This run uses the ASAP7 PDK with modified .lib files. The gates' delay, capacitance and power values were changed, so the results differ from those of the original ASAP7. The other PDK files (.lef, .gds, wire RC) are unchanged.

$ cat src/rtl/neuron_mac.sv
// Fixed-point neuron: LANES-wide multiply-accumulate over INPUT_SIZE pairs,
// then floor-shift, bias, optional ReLU and saturation to DATA_W.
module neuron_mac #(
  parameter int INPUT_SIZE = 16,
  parameter int DATA_W     = 16,
  parameter int LANES      = 4,
  parameter int FRAC_BITS  = 8
) (
  input  logic                     clk,
  input  logic                     rstN,
  input  logic                     start,
  input  logic                     relu_en,
  input  logic signed [DATA_W-1:0] inputs  [INPUT_SIZE],
  input  logic signed [DATA_W-1:0] weights [INPUT_SIZE],
  input  logic signed [DATA_W-1:0] bias,
  output logic signed [DATA_W-1:0] result,
  output logic                     busy,
  output logic                     done,
  output logic                     sat
);

  localparam int ACC_W  = 2*DATA_W + $clog2(INPUT_SIZE) + 1;
  localparam int BEATS  = (INPUT_SIZE + LANES - 1) / LANES;
  localparam int BEAT_W = (BEATS > 1) ? $clog2(BEATS) : 1;
  localparam logic [BEAT_W-1:0] LAST_BEAT = BEAT_W'(BEATS - 1);
  localparam logic signed [ACC_W:0] MAX_V = {{(ACC_W-DATA_W+2){1'b0}}, {(DATA_W-1){1'b1}}};
  localparam logic signed [ACC_W:0] MIN_V = {{(ACC_W-DATA_W+2){1'b1}}, {(DATA_W-1){1'b0}}};

  typedef enum logic [1:0] {IDLE, MAC, FINISH} state_t;

  state_t                   state_q;
  logic [BEAT_W-1:0]        beat_q;
  logic signed [ACC_W-1:0]  acc_q;
  logic signed [DATA_W-1:0] result_q;
  logic                     busy_q, done_q, sat_q;

  logic signed [DATA_W-1:0] x_q [INPUT_SIZE];
  logic signed [DATA_W-1:0] w_q [INPUT_SIZE];
  logic signed [DATA_W-1:0] bias_q;
  logic                     relu_q;

  // Operands are pure datapath: loaded only on an accepted start, no reset needed.
  always_ff @(posedge clk) begin
    if (state_q == IDLE && start) begin
      x_q    <= inputs;
      w_q    <= weights;
      bias_q <= bias;
      relu_q <= relu_en;
    end
  end

  logic signed [DATA_W-1:0]   cand_x    [LANES][BEATS];
  logic signed [DATA_W-1:0]   cand_w    [LANES][BEATS];
  logic signed [2*DATA_W-1:0] lane_prod [LANES];

  // Lane gi of beat gb reads pair gb*LANES+gi; slots past the last pair read zero.
  generate
    for (genvar gi = 0; gi < LANES; gi++) begin : g_lane
      for (genvar gb = 0; gb < BEATS; gb++) begin : g_beat
        if (gb*LANES + gi < INPUT_SIZE) begin : g_real
          assign cand_x[gi][gb] = x_q[gb*LANES + gi];
          assign cand_w[gi][gb] = w_q[gb*LANES + gi];
        end else begin : g_pad
          assign cand_x[gi][gb] = '0;
          assign cand_w[gi][gb] = '0;
        end
      end

      logic signed [DATA_W-1:0] op_x, op_w;
      always_comb begin
        op_x = '0;
        op_w = '0;
        for (int b = 0; b < BEATS; b++) begin
          if (beat_q == BEAT_W'(b)) begin
            op_x = cand_x[gi][b];
            op_w = cand_w[gi][b];
          end
        end
      end
      assign lane_prod[gi] = (2*DATA_W)'(op_x) * (2*DATA_W)'(op_w);
    end
  endgenerate

  logic signed [ACC_W-1:0] beat_sum;
  always_comb begin
    beat_sum = '0;
    for (int l = 0; l < LANES; l++) begin
      beat_sum = beat_sum + ACC_W'(lane_prod[l]);
    end
  end

  logic signed [ACC_W:0]    shifted, fin_s;
  logic signed [DATA_W-1:0] fin_val;
  logic                     fin_sat;
  always_comb begin
    shifted = (ACC_W+1)'(acc_q >>> FRAC_BITS);
    fin_s   = shifted + (ACC_W+1)'(bias_q);
    if (relu_q && fin_s < 0) begin
      fin_s = '0;
    end
    fin_val = fin_s[DATA_W-1:0];
    fin_sat = 1'b0;
    if (fin_s > MAX_V) begin
      fin_val = {1'b0, {(DATA_W-1){1'b1}}};
      fin_sat = 1'b1;
    end else if (fin_s < MIN_V) begin
      fin_val = {1'b1, {(DATA_W-1){1'b0}}};
      fin_sat = 1'b1;
    end
  end

  always_ff @(posedge clk or negedge rstN) begin
    if (!rstN) begin
      state_q  <= IDLE;
      beat_q   <= '0;
      acc_q    <= '0;
      result_q <= '0;
      busy_q   <= 1'b0;
      done_q   <= 1'b0;
      sat_q    <= 1'b0;
    end else begin
      done_q <= 1'b0;
      case (state_q)
        IDLE: begin
          if (start) begin
            acc_q   <= '0;
            beat_q  <= '0;
            busy_q  <= 1'b1;
            state_q <= MAC;
          end
        end
        MAC: begin
          acc_q <= acc_q + beat_sum;
          if (beat_q == LAST_BEAT) begin
            state_q <= FINISH;
          end else begin
            beat_q <= beat_q + BEAT_W'(1);
          end
        end
        FINISH: begin
          result_q <= fin_val;
          sat_q    <= fin_sat;
          done_q   <= 1'b1;
          busy_q   <= 1'b0;
          state_q  <= IDLE;
        end
        default: state_q <= IDLE;
      endcase
    end
  end

  assign result = result_q;
  assign busy   = busy_q;
  assign done   = done_q;
  assign sat    = sat_q;

endmodule

$ cat config.mk
export PLATFORM = asap7
export DESIGN_NAME = neuron_mac
export DESIGN_NICKNAME = d
export VERILOG_FILES = /design/src/rtl/neuron_mac.sv
export SDC_FILE = /design/constraint.sdc
export NUM_CORES = 2
export LEC_CHECK = 0
export ABC_AREA = 0
export ABC_CLOCK_PERIOD_IN_PS = 3930
export BC_NLDM_LIB_FILES = /design/modified/asap7sc7p5t_AO_RVT_FF_nldm_211120.lib /design/modified/asap7sc7p5t_INVBUF_RVT_FF_nldm_220122.lib /design/modified/asap7sc7p5t_OA_RVT_FF_nldm_211120.lib /design/modified/asap7sc7p5t_SIMPLE_RVT_FF_nldm_211120.lib /design/modified/asap7sc7p5t_SEQ_RVT_FF_nldm_220123.lib
export BUFFER_PORTS_ARGS = -buffer_cell BUFx2_ASAP7_75t_R
export CORE_MARGIN = 1
export CORE_UTILIZATION = 58
export CORNER = BC
export CTS_BUF_LIST = BUFx8_ASAP7_75t_R
export CTS_CLUSTER_SIZE = 20
export DETAILED_ROUTE_END_ITERATION = 16
export PLACE_DENSITY = 0.81
export SETUP_SLACK_MARGIN = 20.0
export SYNTH_ARGS = -nofsm -noshare
export SYNTH_HDL_FRONTEND = slang
export SYNTH_SLANG_ARGS = --single-unit
$ cat constraint.sdc
# times in ps, capacitances in fF
create_clock -name clk -period 3930 [get_ports clk]
set_clock_uncertainty 15 [all_clocks]
set_input_delay 589.5 -clock clk [delete_from_list [all_inputs] [get_ports clk]]
set_output_delay 589.5 -clock clk [all_outputs]
set_load 0.5 [all_outputs]
$ cat asap7_excerpts/config.mk
# Some lines of asap7/config.mk
# A value set with ?= is a default, which the design's own settings replace.
export DONT_USE_CELLS          = *x1p*_ASAP7* *xp*_ASAP7*
export DONT_USE_CELLS          += SDF* ICG*
export IO_PLACER_H             ?= M4
export IO_PLACER_V             ?= M5
export PLACE_DENSITY ?= 0.60
export MIN_ROUTING_LAYER       ?= M2
export MIN_CLK_ROUTING_LAYER   ?= M4
export MAX_ROUTING_LAYER       ?= M7
$ cat asap7_excerpts/tech.lef
# Some lines of asap7/lef/asap7_tech_1x_201209.lef
LAYER M2
  TYPE ROUTING ;
  DIRECTION HORIZONTAL ;
  WIDTH 0.018 ;
  PITCH 0.045 0.036 ;
END M2
LAYER M3
  TYPE ROUTING ;
  DIRECTION VERTICAL ;
  PITCH 0.036 ;
  WIDTH 0.018 ;
END M3
LAYER M4
  TYPE ROUTING ;
  DIRECTION HORIZONTAL ;
  PITCH 0.048 ;
  WIDTH 0.024 ;
END M4
LAYER M5
  TYPE ROUTING ;
  DIRECTION VERTICAL ;
  PITCH 0.048 ;
  WIDTH 0.024 ;
END M5
LAYER M6
  TYPE ROUTING ;
  DIRECTION HORIZONTAL ;
  PITCH 0.064 ;
  WIDTH 0.032 ;
END M6
LAYER M7
  TYPE ROUTING ;
  DIRECTION VERTICAL ;
  PITCH 0.064 ;
  WIDTH 0.032 ;
  TYPE ROUTING ;
  DIRECTION VERTICAL ;
END M7
# Some lines of asap7/lef/asap7sc7p5t_28_R_1x_220121a.lef
SITE asap7sc7p5t
  CLASS CORE ;
  SIZE 0.054 BY 0.270 ;
END asap7sc7p5t
$ cat asap7_excerpts/setRC.tcl
# Some lines of asap7/setRC.tcl
# Resistance in kohm and capacitance in fF, per um of wire. Final timing uses extracted values instead.
set_layer_rc -layer M2 -resistance 4.62311E-02 -capacitance 1.84542E-01
set_layer_rc -layer M3 -resistance 3.63251E-02 -capacitance 1.53955E-01
set_layer_rc -layer M4 -resistance 2.03083E-02 -capacitance 1.89434E-01
set_layer_rc -layer M5 -resistance 1.93005E-02 -capacitance 1.71593E-01
set_layer_rc -layer M6 -resistance 1.18619E-02 -capacitance 1.76146E-01
set_layer_rc -layer M7 -resistance 1.25311E-02 -capacitance 1.47030E-01
set_wire_rc -signal -resistance 3.23151E-02 -capacitance 1.73323E-01
set_wire_rc -clock -resistance 5.13971E-02 -capacitance 1.44549E-01
$ cat asap7_excerpts/modified/cells.lib
/* modified .lib: these are not the original PDK's values */
/* Excerpt of the modified library that the flow read. It holds, for a selection of cell families,
   the type with the most total area after synthesis. It also covers part of the worst setup path
   after layout. Delay tables are given for some arcs of that path, cut to the rows and columns near
   its slews and loads. Where several tables fit an arc's edges, the slowest sets its delay; tables
   that set no delay on this path are left out. Further tables are examples, with their first few
   index points only. All files have the units and conditions of the first. Everything else is left
   out. */
/* /design/modified/asap7sc7p5t_AO_RVT_FF_nldm_211120.lib (modified) */
library (asap7sc7p5t_AO_RVT_FF_nldm_211120) {
  delay_model : table_lookup;
  capacitive_load_unit (1,ff);
  leakage_power_unit : "1pW";
  time_unit : "1ps";
  voltage_unit : "1V";
  nom_voltage : 0.77;
  lu_table_template (delay_template_7x7_x1) {
    variable_1 : input_net_transition;
    variable_2 : total_output_net_capacitance;
  }
  cell (AO21x1_ASAP7_75t_R) {
    area : 0.08748;
    leakage_power () {
      value : 65.6121;
    }
    pin (Y) {
      direction : output;
      function : "(A1 * A2) + (B)";
    }
    pin (A1) {
      direction : input;
      capacitance : 0.719209;
      rise_capacitance : 0.719209;
      fall_capacitance : 0.709453;
    }
    pin (A2) {
      direction : input;
      capacitance : 0.735641;
      rise_capacitance : 0.735641;
      fall_capacitance : 0.735441;
    }
    pin (B) {
      direction : input;
      capacitance : 0.735977;
      rise_capacitance : 0.727109;
      fall_capacitance : 0.735977;
    }
  }
  cell (AO32x1_ASAP7_75t_R) {
    area : 0.11664;
    pin (Y) {
      direction : output;
      function : "(A1 * A2 * A3) + (B1 * B2)";
      timing () {
        related_pin : "A3";
        timing_sense : positive_unate;
        timing_type : combinational;
        when : "(A1 * A2 * !B1 * !B2)";
        cell_rise (delay_template_7x7_x1) {
          index_1 ("5, 10, 20");
          index_2 ("0.72, 1.44");
          values ( \
            "22.4161, 25.7246", \
            "23.367, 26.6804", \
            "24.9867, 28.2961" \
          );
        }
      }
    }
    pin (A1) {
      direction : input;
      capacitance : 0.644882;
      rise_capacitance : 0.639198;
      fall_capacitance : 0.644882;
    }
    pin (A2) {
      direction : input;
      capacitance : 0.544895;
      rise_capacitance : 0.544895;
      fall_capacitance : 0.54101;
    }
    pin (A3) {
      direction : input;
      capacitance : 0.60024;
      rise_capacitance : 0.60024;
      fall_capacitance : 0.596045;
    }
    pin (B1) {
      direction : input;
      capacitance : 0.563654;
      rise_capacitance : 0.562784;
      fall_capacitance : 0.563654;
    }
    pin (B2) {
      direction : input;
      capacitance : 0.513983;
      rise_capacitance : 0.513983;
      fall_capacitance : 0.508028;
    }
  }
}
/* /design/modified/asap7sc7p5t_INVBUF_RVT_FF_nldm_220122.lib (modified) */
library (asap7sc7p5t_INVBUF_RVT_FF_nldm_211120) {
  lu_table_template (delay_template_7x7_x1) {
    variable_1 : input_net_transition;
    variable_2 : total_output_net_capacitance;
  }
  power_lut_template (power_template_7x7_x1) {
    variable_1 : input_transition_time;
    variable_2 : total_output_net_capacitance;
  }
  cell (BUFx2_ASAP7_75t_R) {
    area : 0.0729;
    leakage_power () {
      value : 70.4527;
    }
    pin (Y) {
      direction : output;
      function : "A";
    }
    pin (A) {
      direction : input;
      capacitance : 0.675139;
      rise_capacitance : 0.675139;
      fall_capacitance : 0.674746;
    }
  }
  cell (BUFx3_ASAP7_75t_R) {
    area : 0.08748;
    pin (Y) {
      direction : output;
      function : "A";
      timing () {
        related_pin : "A";
        timing_sense : positive_unate;
        timing_type : combinational;
        cell_fall (delay_template_7x7_x1) {
          index_1 ("5, 10, 20");
          index_2 ("23.04, 46.08");
          values ( \
            "53.158, 84.4774", \
            "55.9998, 87.3334", \
            "61.4093, 92.7097" \
          );
        }
      }
    }
    pin (A) {
      direction : input;
      capacitance : 0.81141;
      rise_capacitance : 0.811238;
      fall_capacitance : 0.81141;
    }
  }
  cell (INVx1_ASAP7_75t_R) {
    area : 0.04374;
    leakage_power () {
      value : 26.7453;
    }
    pin (Y) {
      direction : output;
      function : "!A";
      internal_power () {
        related_pin : "A";
        rise_power (power_template_7x7_x1) {
          index_1 ("5, 10");
          index_2 ("0.72, 1.44");
          values ( \
            "0.167042, 0.172038", \
            "0.160833, 0.163839" \
          );
        }
      }
    }
    pin (A) {
      direction : input;
      capacitance : 0.936691;
      rise_capacitance : 0.936639;
      fall_capacitance : 0.936691;
    }
  }
  cell (INVx4_ASAP7_75t_R) {
    area : 0.08748;
    pin (Y) {
      direction : output;
      function : "!A";
      timing () {
        related_pin : "A";
        timing_sense : negative_unate;
        timing_type : combinational;
        cell_fall (delay_template_7x7_x1) {
          index_1 ("160, 320");
          index_2 ("46.08, 92.16");
          values ( \
            "90.0158, 136.31", \
            "117.042, 177.897" \
          );
        }
      }
    }
    pin (A) {
      direction : input;
      capacitance : 3.55282;
      rise_capacitance : 3.55282;
      fall_capacitance : 3.54777;
    }
  }
}
/* /design/modified/asap7sc7p5t_OA_RVT_FF_nldm_211120.lib (modified) */
library (asap7sc7p5t_OA_RVT_FF_nldm_211120) {
  lu_table_template (delay_template_7x7_x1) {
    variable_1 : input_net_transition;
    variable_2 : total_output_net_capacitance;
  }
  cell (OA211x2_ASAP7_75t_R) {
    area : 0.11664;
    leakage_power () {
      value : 173.595;
    }
    pin (Y) {
      direction : output;
      function : "(A1 * B * C) + (A2 * B * C)";
    }
    pin (A1) {
      direction : input;
      capacitance : 0.703516;
      rise_capacitance : 0.697631;
      fall_capacitance : 0.703516;
    }
    pin (A2) {
      direction : input;
      capacitance : 0.741545;
      rise_capacitance : 0.741087;
      fall_capacitance : 0.741545;
    }
    pin (B) {
      direction : input;
      capacitance : 0.568122;
      rise_capacitance : 0.568122;
      fall_capacitance : 0.559378;
    }
    pin (C) {
      direction : input;
      capacitance : 0.581439;
      rise_capacitance : 0.581439;
      fall_capacitance : 0.570885;
    }
  }
  cell (OA21x2_ASAP7_75t_R) {
    area : 0.10206;
    pin (Y) {
      direction : output;
      function : "(A1 * B) + (A2 * B)";
      timing () {
        related_pin : "B";
        timing_sense : positive_unate;
        timing_type : combinational;
        when : "(A1 * !A2)";
        cell_fall (delay_template_7x7_x1) {
          index_1 ("5, 10, 20");
          index_2 ("1.44, 2.88, 5.76");
          values ( \
            "13.465, 15.8012, 19.823", \
            "15.2509, 17.5882, 21.6184", \
            "18.603, 20.962, 25.0181" \
          );
        }
      }
    }
    pin (A1) {
      direction : input;
      capacitance : 0.803864;
      rise_capacitance : 0.793156;
      fall_capacitance : 0.803864;
    }
    pin (A2) {
      direction : input;
      capacitance : 0.843037;
      rise_capacitance : 0.843037;
      fall_capacitance : 0.842947;
    }
    pin (B) {
      direction : input;
      capacitance : 0.827217;
      rise_capacitance : 0.827217;
      fall_capacitance : 0.818028;
    }
  }
}
/* /design/modified/asap7sc7p5t_SIMPLE_RVT_FF_nldm_211120.lib (modified) */
library (asap7sc7p5t_SIMPLE_RVT_FF_nldm_250407) {
  lu_table_template (delay_template_7x7) {
    variable_1 : input_net_transition;
    variable_2 : total_output_net_capacitance;
  }
  power_lut_template (power_template_7x7) {
    variable_1 : input_transition_time;
    variable_2 : total_output_net_capacitance;
  }
  cell (AND2x2_ASAP7_75t_R) {
    area : 0.08748;
    cell_leakage_power : 78.595;
    leakage_power () {
      value : 78.595;
    }
    pin (Y) {
      direction : output;
      function : "(A * B)";
      timing () {
        related_pin : "B";
        timing_sense : positive_unate;
        timing_type : combinational;
        cell_fall (delay_template_7x7) {
          index_1 ("80, 160");
          index_2 ("23.04, 46.08, 92.16");
          values ( \
            "101.68, 148.843, 243.068", \
            "120.302, 167.39, 261.673" \
          );
        }
      }
    }
    pin (A) {
      direction : input;
      capacitance : 0.588148;
      rise_capacitance : 0.588148;
      fall_capacitance : 0.576405;
    }
    pin (B) {
      direction : input;
      capacitance : 0.600091;
      rise_capacitance : 0.599185;
      fall_capacitance : 0.600091;
    }
  }
  cell (FAx1_ASAP7_75t_R) {
    area : 0.20412;
    cell_leakage_power : 146.884;
    leakage_power () {
      value : 146.884;
    }
    pin (CON) {
      direction : output;
      function : "(!A * !B) + (!A * !CI) + (!B * !CI)";
      internal_power () {
        related_pin : "CI";
        rise_power (power_template_7x7) {
          index_1 ("5, 10, 20");
          index_2 ("0.72, 1.44, 2.88");
          values ( \
            "0.563796, 0.567679, 0.570539", \
            "0.555499, 0.561588, 0.566847", \
            "0.542444, 0.551325, 0.55994" \
          );
        }
      }
    }
    pin (SN) {
      direction : output;
      function : "(A * B * !CI) + (A * !B * CI) + (!A * B * CI) + (!A * !B * !CI)";
    }
    pin (A) {
      direction : input;
      capacitance : 2.51323;
      rise_capacitance : 2.51323;
      fall_capacitance : 2.51092;
    }
    pin (B) {
      direction : input;
      capacitance : 2.75764;
      rise_capacitance : 2.75361;
      fall_capacitance : 2.75764;
    }
    pin (CI) {
      direction : input;
      capacitance : 2.03109;
      rise_capacitance : 2.02832;
      fall_capacitance : 2.03109;
    }
  }
  cell (MAJx2_ASAP7_75t_R) {
    area : 0.13122;
    pin (Y) {
      direction : output;
      function : "(A * B) + (A * C) + (B * C)";
      timing () {
        related_pin : "C";
        timing_sense : positive_unate;
        timing_type : combinational;
        when : "(!A * B)";
        cell_fall (delay_template_7x7) {
          index_1 ("10, 20, 40");
          index_2 ("1.44, 2.88, 5.76");
          values ( \
            "35.4156, 39.7383, 46.8816", \
            "39.5677, 43.8813, 51.0284", \
            "46.2657, 50.6942, 57.97" \
          );
        }
      }
    }
    pin (A) {
      direction : input;
      capacitance : 0.811909;
      rise_capacitance : 0.811909;
      fall_capacitance : 0.811533;
    }
    pin (B) {
      direction : input;
      capacitance : 1.53836;
      rise_capacitance : 1.52477;
      fall_capacitance : 1.53836;
    }
    pin (C) {
      direction : input;
      capacitance : 1.32478;
      rise_capacitance : 1.32165;
      fall_capacitance : 1.32478;
    }
  }
  cell (NAND2x1_ASAP7_75t_R) {
    area : 0.08748;
    cell_leakage_power : 67.181;
    leakage_power () {
      value : 67.181;
    }
    pin (Y) {
      direction : output;
      function : "(!A) + (!B)";
      timing () {
        related_pin : "A";
        timing_sense : negative_unate;
        timing_type : combinational;
        cell_rise (delay_template_7x7) {
          index_1 ("5, 10");
          index_2 ("0.72, 1.44, 2.88");
          values ( \
            "10.5467, 13.2698, 18.563", \
            "12.7758, 15.5152, 20.8444" \
          );
        }
      }
    }
    pin (A) {
      direction : input;
      capacitance : 1.14372;
      rise_capacitance : 1.14372;
      fall_capacitance : 1.10803;
    }
    pin (B) {
      direction : input;
      capacitance : 1.14538;
      rise_capacitance : 1.14368;
      fall_capacitance : 1.14538;
    }
  }
  cell (NOR2x1_ASAP7_75t_R) {
    area : 0.08748;
    cell_leakage_power : 47.7078;
    leakage_power () {
      value : 47.7078;
    }
    pin (Y) {
      direction : output;
      function : "(!A * !B)";
      timing () {
        related_pin : "A";
        timing_sense : negative_unate;
        timing_type : combinational;
        cell_rise (delay_template_7x7) {
          index_1 ("5, 10, 20");
          index_2 ("0.72, 1.44, 2.88");
          values ( \
            "8.3746, 10.7062, 15.2666", \
            "9.87886, 12.2849, 16.8681", \
            "11.8168, 14.6855, 19.7782" \
          );
        }
      }
    }
    pin (A) {
      direction : input;
      capacitance : 1.27464;
      rise_capacitance : 1.23172;
      fall_capacitance : 1.27464;
    }
    pin (B) {
      direction : input;
      capacitance : 1.2919;
      rise_capacitance : 1.2919;
      fall_capacitance : 1.28961;
    }
  }
  cell (OR2x2_ASAP7_75t_R) {
    area : 0.08748;
    cell_leakage_power : 80.0993;
    leakage_power () {
      value : 80.0993;
    }
    pin (Y) {
      direction : output;
      function : "(A) + (B)";
      timing () {
        related_pin : "A";
        timing_sense : positive_unate;
        timing_type : combinational;
        cell_fall (delay_template_7x7) {
          index_1 ("80, 160, 320");
          index_2 ("1.44, 2.88");
          values ( \
            "41.8043, 45.7357", \
            "52.2782, 56.5127", \
            "67.3347, 72.0659" \
          );
        }
      }
    }
    pin (A) {
      direction : input;
      capacitance : 0.706166;
      rise_capacitance : 0.690659;
      fall_capacitance : 0.706166;
    }
    pin (B) {
      direction : input;
      capacitance : 0.703612;
      rise_capacitance : 0.703612;
      fall_capacitance : 0.702909;
    }
  }
  cell (TIEHIx1_ASAP7_75t_R) {
    area : 0.04374;
    cell_leakage_power : 0.691877;
    leakage_power () {
      value : 0.691877;
    }
    pin (H) {
      direction : output;
      function : "1";
    }
  }
  cell (XNOR2x1_ASAP7_75t_R) {
    area : 0.17496;
    pin (Y) {
      direction : output;
      function : "(A * B) + (!A * !B)";
      timing () {
        related_pin : "B";
        timing_sense : non_unate;
        timing_type : combinational;
        cell_rise (delay_template_7x7) {
          index_1 ("5, 10, 20");
          index_2 ("0.72, 1.44");
          values ( \
            "8.91256, 11.2216", \
            "10.35, 12.6449", \
            "12.4744, 15.1533" \
          );
        }
      }
    }
    pin (A) {
      direction : input;
      capacitance : 2.01746;
      rise_capacitance : 1.9639;
      fall_capacitance : 2.01746;
    }
    pin (B) {
      direction : input;
      capacitance : 2.03909;
      rise_capacitance : 2.02194;
      fall_capacitance : 2.03909;
    }
  }
  cell (XNOR2x2_ASAP7_75t_R) {
    area : 0.16038;
    cell_leakage_power : 233.091;
    leakage_power () {
      value : 233.091;
    }
    pin (Y) {
      direction : output;
      function : "(A * B) + (!A * !B)";
    }
    pin (A) {
      direction : input;
      capacitance : 1.29869;
      rise_capacitance : 1.291;
      fall_capacitance : 1.29869;
    }
    pin (B) {
      direction : input;
      capacitance : 1.21721;
      rise_capacitance : 1.21721;
      fall_capacitance : 1.10186;
    }
  }
}
/* /design/modified/asap7sc7p5t_SEQ_RVT_FF_nldm_220123.lib (modified) */
library (asap7sc7p5t_SEQ_RVT_FF_nldm_220123) {
  lu_table_template (delay_template_7x7) {
    variable_1 : input_net_transition;
    variable_2 : total_output_net_capacitance;
  }
  power_lut_template (passive_power_template_7x1) {
    variable_1 : input_transition_time;
  }
  cell (DFFASRHQNx1_ASAP7_75t_R) {
    area : 0.37908;
    pin (QN) {
      direction : output;
      function : "IQN";
      timing () {
        related_pin : "CLK";
        timing_sense : non_unate;
        timing_type : rising_edge;
        cell_rise (delay_template_7x7) {
          index_1 ("10, 20, 40");
          index_2 ("0.72, 1.44");
          values ( \
            "63.0728, 68.8816", \
            "67.5136, 73.3231", \
            "73.976, 79.7629" \
          );
        }
      }
    }
    pin (CLK) {
      direction : input;
      capacitance : 0.553467;
      rise_capacitance : 0.553467;
      fall_capacitance : 0.553254;
    }
    pin (D) {
      direction : input;
      capacitance : 0.685772;
      rise_capacitance : 0.685772;
      fall_capacitance : 0.682562;
    }
    pin (RESETN) {
      direction : input;
      capacitance : 0.8832;
      rise_capacitance : 0.8832;
      fall_capacitance : 0.880333;
    }
    pin (SETN) {
      direction : input;
      capacitance : 1.28091;
      rise_capacitance : 1.27832;
      fall_capacitance : 1.28091;
    }
    ff (IQN,IQNN) {
      clear : "!SETN";
      clocked_on : "CLK";
      next_state : "!D";
      preset : "!RESETN";
    }
  }
  cell (DFFHQNx1_ASAP7_75t_R) {
    area : 0.2916;
    leakage_power () {
      value : 114.53;
    }
    pin (QN) {
      direction : output;
      function : "IQN";
    }
    pin (CLK) {
      direction : input;
      capacitance : 0.574211;
      rise_capacitance : 0.569194;
      fall_capacitance : 0.574211;
      internal_power () {
        when : "(!D * !QN)";
        fall_power (passive_power_template_7x1) {
          index_1 ("5, 10, 20");
          values ( \
            "0.846728, 0.839893, 0.83381" \
          );
        }
      }
    }
    pin (D) {
      direction : input;
      capacitance : 0.683485;
      rise_capacitance : 0.683485;
      fall_capacitance : 0.681182;
    }
    ff (IQN,IQNN) {
      clocked_on : "CLK";
      next_state : "!D";
    }
  }
}
The following results are with the modified .lib, not the original.
== Use of the excerpt's cells after synthesis ==
{| class="wikitable"
|+ Cells by type
! library cell !! count !! total area (µm²)
|-
| FAx1 || 1146 || 233.922
|-
| DFFHQNx1 || 529 || 154.256
|-
| INVx1 || 2278 || 99.640
|-
| AND2x2 || 1005 || 87.917
|-
| AO21x1 || 851 || 74.445
|-
| XNOR2x2 || 389 || 62.388
|-
| NAND2x1 || 567 || 49.601
|-
| NOR2x1 || 497 || 43.478
|-
| BUFx2 || 404 || 29.452
|-
| DFFASRHQNx1 || 60 || 22.745
|-
| OA211x2 || 147 || 17.146
|-
| MAJx2 || 129 || 16.927
|-
| OA21x2 || 93 || 9.492
|-
| AO32x1 || 50 || 5.832
|-
| BUFx3 || 64 || 5.599
|-
| OR2x2 || 61 || 5.336
|-
| XNOR2x1 || 3 || 0.525
|-
| TIEHIx1 || 1 || 0.044
|-
| other types (42) || 664 || 88.180
|-
| total || 8938 || 1006.924
|}

== Slew, load and delay along the final worst setup path ==
Extracted parasitics: loads include the wires, and delays are computed at the effective capacitance, not at the whole load.

* Path type: flip-flop to flip-flop
* Clock arrival at the launching flip-flop: 149.2 ps

{| class="wikitable"
|+ Arcs
! library cell !! arc !! edge in and out !! input wire delay (ps) !! slew at the input (ps) !! load capacitance (fF) !! cell delay (ps) !! output arrival (ps)
|-
| DFFASRHQNx1 || CLK->QN || rise->rise || 0.0 || 25.4 || 0.83 || 70.1 || 219.3
|-
| BUFx3 || A->Y || rise->rise || 0.0 || 22.7 || 36.73 || 73.1 || 292.4
|-
| INVx4 || A->Y || rise->fall || 26.1 || 165.8 || 60.19 || 83.0 || 401.6
|-
| BUFx6f || A->Y || fall->fall || 14.9 || 177.5 || 64.32 || 90.9 || 507.4
|-
| OA211x2 || C->Y || fall->fall || 47.8 || 185.8 || 0.81 || 77.0 || 632.2
|-
| AO21x1 || B->Y || fall->fall || 0.1 || 15.9 || 0.87 || 23.3 || 655.5
|-
| BUFx3 || A->Y || fall->fall || 0.1 || 13.9 || 29.13 || 63.8 || 719.4
|-
| AND2x2 || B->Y || fall->fall || 6.0 || 97.7 || 40.52 || 130.9 || 856.3
|-
| FAx1 || CI->CON || fall->rise || 20.2 || 211.1 || 3.06 || 117.1 || 993.6
|-
| FAx1 || CON->SN || rise->fall || 0.0 || 151.6 || 2.88 || 65.5 || 1059.1
|-
| FAx1 || A->SN || fall->fall || 0.4 || 145.5 || 3.07 || 141.4 || 1200.9
|-
| FAx1 || B->CON || fall->rise || 0.3 || 140.4 || 1.08 || 73.1 || 1274.3
|-
| [... 19 more ...] || n/a || n/a || n/a || n/a || n/a || n/a || n/a
|-
| FAx1 || A->CON || fall->rise || 0.2 || 32.8 || 3.82 || 63.1 || 2004.4
|-
| FAx1 || CON->SN || rise->fall || 0.0 || 102.2 || 2.93 || 57.2 || 2061.6
|-
| OR2x2 || A->Y || fall->fall || 0.1 || 103.9 || 1.43 || 44.9 || 2106.6
|-
| MAJx2 || C->Y || fall->fall || 0.2 || 15.0 || 1.98 || 39.0 || 2145.8
|-
| OA21x2 || A1->Y || fall->fall || 0.2 || 22.2 || 2.33 || 23.9 || 2169.9
|-
| MAJx2 || C->Y || fall->fall || 0.2 || 11.7 || 1.41 || 36.0 || 2206.0
|-
| MAJx2 || C->Y || fall->fall || 0.1 || 22.3 || 1.41 || 40.2 || 2246.3
|-
| MAJx2 || C->Y || fall->fall || 0.1 || 22.2 || 1.48 || 40.4 || 2286.9
|-
| MAJx2 || C->Y || fall->fall || 0.1 || 21.1 || 1.08 || 38.8 || 2325.8
|-
| OA21x2 || B->Y || fall->fall || 0.1 || 19.6 || 2.09 || 19.5 || 2345.4
|-
| XNOR2x1 || B->Y || fall->rise || 0.1 || 10.7 || 0.68 || 10.4 || 2355.8
|-
| AO32x1 || A3->Y || rise->rise || 0.0 || 16.5 || 0.80 || 24.8 || 2380.6
|}

* Data arrival time: 2380.7 ps
* Required time: 4040.2 ps
* Path slack: 1659.5 ps

The following results are with the modified .lib, not the original.
==> qor.txt <==
CTS Buffer Depth = 3
synthesized area = 1010 sq um
WS Path Type = reg2reg
Vias/cell = 7.36
Core Box Area = 1730 sq um
Worst Tran Pin Value = 337 ps
Max stage delay on crit path = 183 ps
setup bufs post-CTS = 0
Worst setup SP type = register
WP data required = 4040 ps
max-cap violations = 0
Post-Syn Instances = 8,938
post-route clock period utilization = 57.8%
Nets = 10,900
I/O Buffers = 550
min-delay worst type = reg2reg
largest net degree at the start of global routing = 101
Crit. End Element = register
Slew headroom = -5.33%
Hold Fails Final Rpt = 0
Pre-antenna DRT Iters = 5
H-tree depth = 2
# DRC = 0
Top FF cell, synth = DFFHQNx1
Die Span Y = 43.7 microns
Filler cells = 8,410
vias = 70,700
Seq/Total Area, Yosys = 17.6%
CTS tree = done
clk sinks = 589
GPL Wtd Cong = 0.656
share of layout cells above drive strength 1 = 30.4%
WL M4 = 4.21 mm
Antenna diodes = 0
crit path max fanout = 71
Worst path slowest cell = FAx1
DRT iter0 DRCs = 1,988
status = complete, but fails checks
Crit path top cell by count = FAx1
cts hold-fix bufs = 0
CTS resizes = 0
Mean Syn Cell Area = 0.113 sq um
Netlist cell types = 60
FF+latch area = 177 sq um
min Tclk post-route = 2271 ps
final setup TNS = 0 ps
FP Rows = 154
first-pass GRT wire length = 37.4 mm
later-pin clock latency in the skew report = 150 ps
# IOs = 551
Post-synth ARST share = 10.2%
hpwl dp = 20.2 mm
worst hold slack = 50.5 ps
WL final = 24.2 mm
# setup viols final = 0
failing checks = slew limit
vias in the first global route = 68,400
clk root buf = BUFx8
flops & latches, synth = 589
Avg WL per Cell = 2.52 microns
FMAX = 0.440 GHz
grt ovf = 0
clock-pin slew on the worst setup and hold paths = 25 ps
max-slew violation count = 28
arrival time at the worst endpoint = 2381 ps
Final ANT Viol Nets = 0
RSZ-0062 raised after global routing = no
GR Util All Layers = 15.4%
M2 Routed Length = 6.74 mm
area delta synth->final = 3.66%
DIE AREA = 1910 sq um
Layout Utilization = 60.3%
CTS buffer count = 60
Multi-input gate area = 691 sq um
Starting Density = 58.2%
M3 wire length = 12.3 mm
Syn. warnings = 1
die width = 43.7 microns
Yosys cell counts, types with 16 or more instances:
cell / count / area, sq um
MAJx2: 129 / 16.9
NAND2x1: 567 / 49.6
AO21x1: 851 / 74.4
INVx1: 2278 / 99.6
NOR2x1: 497 / 43.5
OAI21x1: 30 / 3.50
AO211x2: 28 / 6.53
AOI21x1: 36 / 4.20
OAI22x1: 17 / 2.48
AO32x1: 50 / 5.83
XNOR2x2: 389 / 62.4
XOR2x2: 195 / 31.3
OA211x2: 147 / 17.1
OA21x2: 93 / 9.49
AND2x2: 1005 / 87.9
DFFASRHQNx1: 60 / 22.7
FAx1: 1146 / 234
AND3x1: 129 / 11.3
BUFx3: 64 / 5.60
OR3x1: 46 / 4.02
AOI211x1: 19 / 3.32
DFFHQNx1: 529 / 154
OR2x2: 61 / 5.34
AND4x1: 33 / 3.37
BUFx6f: 16 / 2.33
BUFx2: 404 / 29.5
through the flow:
| step | instances | worst slack [ps] | cell area [sq um] |
|---|---|---|---|
| finish | 9604 | 1660 | 1040 |
| floorplan | 8997 | 1900 | 1010 |
| global route | 9604 | 1616 | 1040 |
| global placement | 9496 | 1737 | 1030 |
| CTS | 9604 | 1721 | 1040 |
| detailed placement | 9496 | 1737 | 1030 |
critical path, delay by kind of cell, from the launching register on:
kind | cells | cell delay, ps
compound gates | 5 | 168
fa+ha+maj | 15 | 1173
buf+inv | 11 | 515
xor+xnor | 1 | 10
simple gates | 2 | 176
flops | 1 | 70
state kept, by name, summed over array words and instances (netlist names):
register and cells:
sat 1, acc_q 37, cand_w 256, result 16, state_q 2, relu_q 1
done 1, beat_q 2, cand_x 256, bias_q 16, busy 1
cells in the final DEF (no fill, tap or decap), types with 9 or more instances in the layout:
master	n
AO21x1	851
AND4x1	33
MAJx2	129
AO211x2	28
AOI21x1	36
FAx1	1146
AO32x1	50
BUFx6f	14
OR3x1	45
DFFHQNx1	528
NAND2x1	567
OA21x2	93
XNOR2x2	389
AND2x2	1005
BUFx2	549
XOR2x2	195
AOI211x1	19
NOR2x1	497
INVx1	2298
TIEHIx1	60
AND3x1	128
DFFASRHQNx1	60
OA211x2	147
OAI22x1	17
OAI21x1	30
AO22x1	9
OR2x2	61
BUFx3	46
AO32x2	10
OR4x1	12
BUFx8	76
cell families after synthesis:
group | share of synthesized area [%]
AO/OA/AOI/OAI | 13.5
buffers and inverters | 13.8
AND/OR/NAND/NOR | 20.9
adder cells (fa/ha/maj) | 24.9
other | 0.00434
XOR/XNOR | 9.37
flip-flops | 17.6
layout make-up:
type                    count  share of cell area, %
clock buffers              76                   1.27
well taps                 386                   1.08
flip-flops and latches    589                   17.0
tie cells                  60                  0.251
repair buffers            609                   4.42
inverters                2281                   9.57
clock inverters            32                  0.217
multi-input cells        5571                   66.2
routing by layer:
metal / track usage (%) / share of wire, %
M2: 33.8 / 28
M3: 32.5 / 51
M4: 5.42 / 17
M5: 3.41 / 3.8
M6: 0.110 / 0.14
M7: 0.113 / 0.091
path summary, 6_finish.rpt:
kind                                        start                     end  slack (ps)  cells after the start
setup / recovery            beat_q[1]$_DFFE_PN0P_   acc_q[36]$_DFFE_PN0P_        1660                     34
hold / removal             result[15]$_DFFE_PN0P_  result[15]$_DFFE_PN0P_          50                      1
setup reg to reg            beat_q[1]$_DFFE_PN0P_   acc_q[36]$_DFFE_PN0P_        1660                     34
hold reg to reg            result[15]$_DFFE_PN0P_  result[15]$_DFFE_PN0P_          50                      1
max in group asynchronous                    rstN  state_q[0]$_DFFE_PN0P_        3306                      2
min in group asynchronous                    rstN   acc_q[35]$_DFFE_PN0P_         429                      1
Power is left out: the tool's default activity adds up to more than one toggle a clock period on the data nets, which glitch-free logic cannot reach.
